**src/rtl/polyveck_decompose_stream.sv**
```systemverilog
// Streaming Dilithium Decompose: LANES coeffs/beat -> (a1, a0) with poly/last tags, 2-stage pipeline.
// Optional build macro DECOMP_RANGE_CHECK_EN enables the sticky range_err flag for inputs outside [0,Q).
`timescale 1ns/1ps

module polyveck_decompose_lane #(
  parameter int COEF_W = 32,
  parameter int GAMMA2 = 261888,
  parameter int Q      = 8380417
)(
  input  logic              clk,
  input  logic              rst,
  input  logic              ld1,
  input  logic              ld2,
  input  logic [COEF_W-1:0] a,
  output logic [COEF_W-1:0] a1,
  output logic [COEF_W-1:0] a0
);
  localparam int W   = 48;
  localparam bit G32 = (GAMMA2 == 261888);
  typedef logic signed [W-1:0] wide_t;

  function automatic wide_t sext(input logic [COEF_W-1:0] v);
    return wide_t'({{(W-COEF_W){v[COEF_W-1]}}, v});
  endfunction

  function automatic wide_t s1_prod(input logic [COEF_W-1:0] v);
    wide_t t;
    t = (sext(v) + wide_t'(127)) >>> 7;
    return t * (G32 ? wide_t'(1025) : wide_t'(11275));
  endfunction

  function automatic wide_t hi_part(input wide_t p);
    wide_t h;
    if (G32) begin
      h = ((p + wide_t'(1 << 21)) >>> 22) & wide_t'(15);
    end else begin
      h = (p + wide_t'(1 << 23)) >>> 24;
      if (wide_t'(43) - h < 0) h = '0;
    end
    return h;
  endfunction

  // centred remainder; the a = Q-1 corner folds to a0 = -1 through the > (Q-1)/2 wrap
  function automatic wide_t lo_part(input wide_t av, input wide_t h);
    wide_t r;
    r = av - h * wide_t'(2 * GAMMA2);
    if (r > wide_t'((Q - 1) / 2)) r = r - wide_t'(Q);
    return r;
  endfunction

  logic [COEF_W-1:0] a_q;
  wide_t             prod_q;

  always_ff @(posedge clk or posedge rst) begin
    if (rst) begin
      a_q    <= '0;
      prod_q <= '0;
      a1     <= '0;
      a0     <= '0;
    end else begin
      if (ld1) begin
        a_q    <= a;
        prod_q <= s1_prod(a);
      end
      if (ld2) begin
        a1 <= COEF_W'(hi_part(prod_q));
        a0 <= COEF_W'(lo_part(sext(a_q), hi_part(prod_q)));
      end
    end
  end
endmodule

module polyveck_decompose_stream #(
  parameter int K      = 6,
  parameter int N      = 256,
  parameter int COEF_W = 32,
  parameter int LANES  = 4,
  parameter int GAMMA2 = 261888,
  parameter int Q      = 8380417
)(
  input  logic                    clk,
  input  logic                    rst,
  input  logic                    in_valid,
  output logic                    in_ready,
  input  logic [LANES*COEF_W-1:0] in_data,
  output logic                    out_valid,
  input  logic                    out_ready,
  output logic [LANES*COEF_W-1:0] out_a1,
  output logic [LANES*COEF_W-1:0] out_a0,
  output logic [2:0]              out_poly,
  output logic                    out_last_p,
  output logic                    out_last_v,
  output logic                    range_err
);
  localparam int STAGES  = 2;
  localparam int BEATS_P = N / LANES;
  localparam int BW      = (BEATS_P > 1) ? $clog2(BEATS_P) : 1;

  if (!(GAMMA2 == 261888 || GAMMA2 == 95232)) begin : g_bad_gamma
    $error("GAMMA2 must be 261888 or 95232");
  end
  if ((N % LANES) != 0) begin : g_bad_lanes
    $error("LANES must divide N");
  end

  typedef struct packed {
    logic [2:0] poly;
    logic       last_p;
    logic       last_v;
  } tag_t;

  logic [STAGES:1]              vld_pipe;
  tag_t                         tag1, tag2, tag_in;
  logic                         rdy_q, adv1, adv2, in_fire, ld2;
  logic [BW-1:0]                beat_cnt;
  logic [2:0]                   poly_cnt;
  logic [LANES-1:0][COEF_W-1:0] a1_v, a0_v;

  // a stage may load when it is empty or its contents move on this cycle
  assign adv2     = !vld_pipe[2] | out_ready;
  assign adv1     = !vld_pipe[1] | adv2;
  assign in_ready = rdy_q & adv1;
  assign in_fire  = in_valid & in_ready;
  assign ld2      = vld_pipe[1] & adv2;

  assign tag_in.poly   = poly_cnt;
  assign tag_in.last_p = (beat_cnt == BW'(BEATS_P - 1));
  assign tag_in.last_v = tag_in.last_p && (poly_cnt == 3'(K - 1));

  always_ff @(posedge clk or posedge rst) begin
    if (rst) begin
      rdy_q    <= 1'b0;
      vld_pipe <= '0;
      tag1     <= '0;
      tag2     <= '0;
      beat_cnt <= '0;
      poly_cnt <= '0;
    end else begin
      rdy_q <= 1'b1;
      if (adv1) vld_pipe[1] <= in_fire;
      if (adv2) vld_pipe[2] <= vld_pipe[1];
      if (in_fire) tag1 <= tag_in;
      if (ld2) tag2 <= tag1;
      if (in_fire) begin
        if (tag_in.last_p) begin
          beat_cnt <= '0;
          poly_cnt <= tag_in.last_v ? 3'd0 : poly_cnt + 3'd1;
        end else begin
          beat_cnt <= beat_cnt + BW'(1);
        end
      end
    end
  end

  polyveck_decompose_lane #(
    .COEF_W(COEF_W), .GAMMA2(GAMMA2), .Q(Q)
  ) u_lane [LANES-1:0] (
    .clk (clk),
    .rst (rst),
    .ld1 (in_fire),
    .ld2 (ld2),
    .a   (in_data),
    .a1  (a1_v),
    .a0  (a0_v)
  );

  assign out_valid  = vld_pipe[2];
  assign out_a1     = a1_v;
  assign out_a0     = a0_v;
  assign out_poly   = tag2.poly;
  assign out_last_p = tag2.last_p;
  assign out_last_v = tag2.last_v;

`ifdef DECOMP_RANGE_CHECK_EN
  logic oor;
  always_comb begin
    oor = 1'b0;
    for (int i = 0; i < LANES; i++) begin
      if ($signed(in_data[COEF_W*i +: COEF_W]) < 0 ||
          $signed(in_data[COEF_W*i +: COEF_W]) >= Q) oor = 1'b1;
    end
  end

  always_ff @(posedge clk or posedge rst) begin
    if (rst)                range_err <= 1'b0;
    else if (in_fire && oor) range_err <= 1'b1;
  end
`else
  assign range_err = 1'b0;
`endif
endmodule
```
**config.mk**
```make
export PLATFORM = ihp-sg13g2
export DESIGN_NAME = polyveck_decompose_stream
export DESIGN_NICKNAME = d
export VERILOG_FILES = /design/src/rtl/polyveck_decompose_stream.sv
export SDC_FILE = /design/constraint.sdc
export NUM_CORES = 1
export LEC_CHECK = 0
export BUFFER_PORTS_ARGS = -buffer_cell sg13g2_buf_2
export CELL_PAD_IN_SITES_DETAIL_PLACEMENT = 1
export CELL_PAD_IN_SITES_GLOBAL_PLACEMENT = 2
export CORE_ASPECT_RATIO = 1.5
export CORE_MARGIN = 18
export CORE_UTILIZATION = 40
export DETAILED_ROUTE_END_ITERATION = 10
export GPL_ROUTABILITY_DRIVEN = 0
export PLACE_DENSITY = 0.94
export SYNTH_ARGS = -nofsm -noshare
export SYNTH_HDL_FRONTEND = slang
export SYNTH_SLANG_ARGS = --single-unit
```
**constraint.sdc**
```tcl
create_clock -name clk -period 17.8 [get_ports clk]
set_clock_uncertainty 0.15 [all_clocks]
set_input_delay 1.78 -clock clk [delete_from_list [all_inputs] [get_ports clk]]
set_output_delay 1.78 -clock clk [all_outputs]
set_load 0.005 [all_outputs]
```
==> metrics <==
outcome=finished clean; GRT overflow=0; first-pass GRT wire length=167 mm; Post-DRT Antenna Nets=0; design area=47400 sq um; yosys warns=1; CTS root buffer=buf_16; CP Class=input port to register; hold buffer count at cts=0; CTS tree=done; num tapcells=0; Worst Tran Pin Value=0.685 ns; sw frac=0.295; synth unique cells=41; final WL=110 mm; Sink Count=314; Yosys reg bits=314; Worst-path clk slew=0.03 ns; Most common cell on crit path=a21oi_1; share of cells above drive strength 1=0.105; Pwr Density=59.2 nW/um^2; via density per instance=6.60; Yosys top cell by area=dfrbpq_1; initial antenna violation count=0; leakage power=3920 nW; post-route DRC violation count=0; Worst Path Required=17.80 ns; Die Width=310 um; sequential power share=0.468; sequential area share after synthesis=0.342; Worst-Skew Late Latency=0.28 ns; main flop type after synthesis=dfrbpq_1; CP peak stage delay=0.57 ns; RSZ-0062 raised after global routing=no; Post-CTS Setup Inserts=0; CP Data Arrival Time=4.32 ns; GRT Metal2 Usage=0.269; vias post-DR=22500; power share of the clock group=0.225; synthesized area per cell=13.6 sq um; CP Max Fanout=8; IO buf count=282; top cells by area, synth=dfrbpq_1 34%, buf_1 7.1%, o21ai_1 7.0%; initial core utilization=0.403; Worst Hold Class=register to register; post-synthesis cell count=3307; die footprint=138000 sq um; Nets=3548; most common cell in the netlist=buf_1; Die H=447 um; post-CTS sizing=0; fmax=232 MHz; final period utilization=0.242; Int Pwr=1.97 mW; startpoint types=input port; R2R setup slack=14.06 ns; top-area cell type share of the netlist area=0.342; Metal3 Use GR=0.145; TritonRoute pass-1 iters=5; Sw Pwr=0.828 mW; number of global-route vias before repair=22800; Setup Viol. Count Final=0; synthesized area=44900 sq um; antenna cells=0; DR iter-0 viols=1497; WL per Instance=32.3 um; P&R area growth vs syn=5.48%; cts bufs inserted=49; GRT Total Usage=0.101; synth cell count leaders=442 x buf_1, 369 x nand2_1, 347 x o21ai_1; Critical Path End Type=register; Global Route Metal4 Usage=0.00195; Final Hold Viols=0; max-slew violation count=0; slew margin rel.=0.727; combinational share of power=0.307; H-Tree Level Count=3; worst vdd ir=950 uV; gr busiest metal=Metal2; Clock Tree Buf Depth=3; Setup TNS=0 ns; max-fanout violation count=0; Max Cap Violations=0; Post-DP HPWL=90.8 mm; crit path cell chain=buf_2 -> nor4_1 -> a21oi_1 -> buf_1 -> nand3_1 -> mux2_1 -> a21oi_1 -> a21oi_1 -> nor2b_1 -> a221oi_1 -> nor2_1 -> o21ai_1 -> xnor2_1 -> o21ai_1; largest net degree at the start of global routing=9; IO Count=396; Final Critical Period=4.31 ns; Placed Area=45100 sq um; total core area=111000 sq um; # rows=108; slowest CP cell=nor4_1
layout by cell type, fill, tap and decap left out, types with 89 or more instances in the layout:
cell type / count
nand2_1: 369
o21ai_1: 347
dfrbpq_1: 314
buf_2: 282
buf_1: 218
xnor2_1: 199
nor2_1: 154
a21oi_1: 154
inv_1: 127
nand3_1: 115
tielo: 113
mux2_1: 100
nand4_1: 89
critical path: cells and delay by family:
kind | cells | cell delay (ns)
AO/OA/AOI/OAI | 6 | 1.08
multiplexers | 1 | 0.17
buffers and inverters | 2 | 0.28
AND/OR/NAND/NOR | 4 | 0.90
XOR/XNOR | 1 | 0.11
layer usage:
metal   wire length, um  share of wire  vias to the layer above
Metal4             3710          0.034                        0
Metal5                0              0                        -
Metal3            45300           0.41                      457
Metal1                -              -                    11400
Metal2            61200           0.56                    10700
path summary, 6_finish.rpt:
path                                       from              endpoint  cells after the start
setup / recovery                    in_data[33]  u_lane[1].prod_q[25]                     14
hold / removal                      beat_cnt[5]           beat_cnt[5]                      1
setup reg to reg           u_lane[2].prod_q[23]      u_lane[2].a0[15]                     14
hold reg to reg                     beat_cnt[5]           beat_cnt[5]                      1
max in group asynchronous                   rst      u_lane[1].a0[22]                      9
min in group asynchronous                   rst      u_lane[3].a0[28]                      3
kinds of logic (layout without fill, tap and decap cells):
| kind of cell | Yosys count | after routing | synth area share |
|---|---|---|---|
| AOI/OAI and AO/OA | 670 | 670 | 0.149 |
| muxes | 101 | 101 | 0.0408 |
| buffers and inverters | 683 | 679 | 0.122 |
| DFF | 314 | 314 | 0.342 |
| xor gates and xnor gates | 272 | 272 | 0.0878 |
| other | 2 | 114 | 0.000323 |
| and+or+nand+nor | 1265 | 1265 | 0.258 |
flip-flops by register name, indices dropped and copies added, names as in the netlist:
signal and flops:
u_lane.prod_q 20, out_last_v 1, u_lane.a0 128, tag1 5, u_lane.a1 16, poly_cnt 3
beat_cnt 6, out_last_p 1, rdy_q 1, u_lane.a_q 128, out_poly 3, vld_pipe 2
area by class of cell:
| type | instances | area, sq um |
|---|---|---|
| Clock buffer | 50 | 2270 |
| Fill cell | 8040 | 64100 |
| Inverter | 129 | 706 |
| Multi-Input combinational cell | 2308 | 24100 |
| Sequential cell | 314 | 15400 |
| Tie cell | 114 | 827 |
| Timing Repair Buffer | 500 | 4140 |
power groups by stage:
stage	Combinational, mW	Clock [mW]	Sequential, mW
floorplan	0.673	0	1.28
global placement	0.844	0	1.32
detailed placement	0.862	0	1.32
CTS	0.867	0.634	1.32
global route	0.960	0.661	1.33
finish	0.862	0.631	1.31
stage by stage:
stage	utilization	instances	hold WS, ns	total power [mW]	worst slack (ns)
floorplan	-	3419	0.105	1.96	10.37
global placement	0.405	3365	0.118	2.16	13.24
detailed placement	0.405	3365	0.121	2.18	13.20
CTS	0.425	3415	0.132	2.82	13.50
global route	0.425	3415	0.141	2.95	13.31
finish	0.425	3415	0.129	2.81	13.49
(Power assumes the default switching activity.)
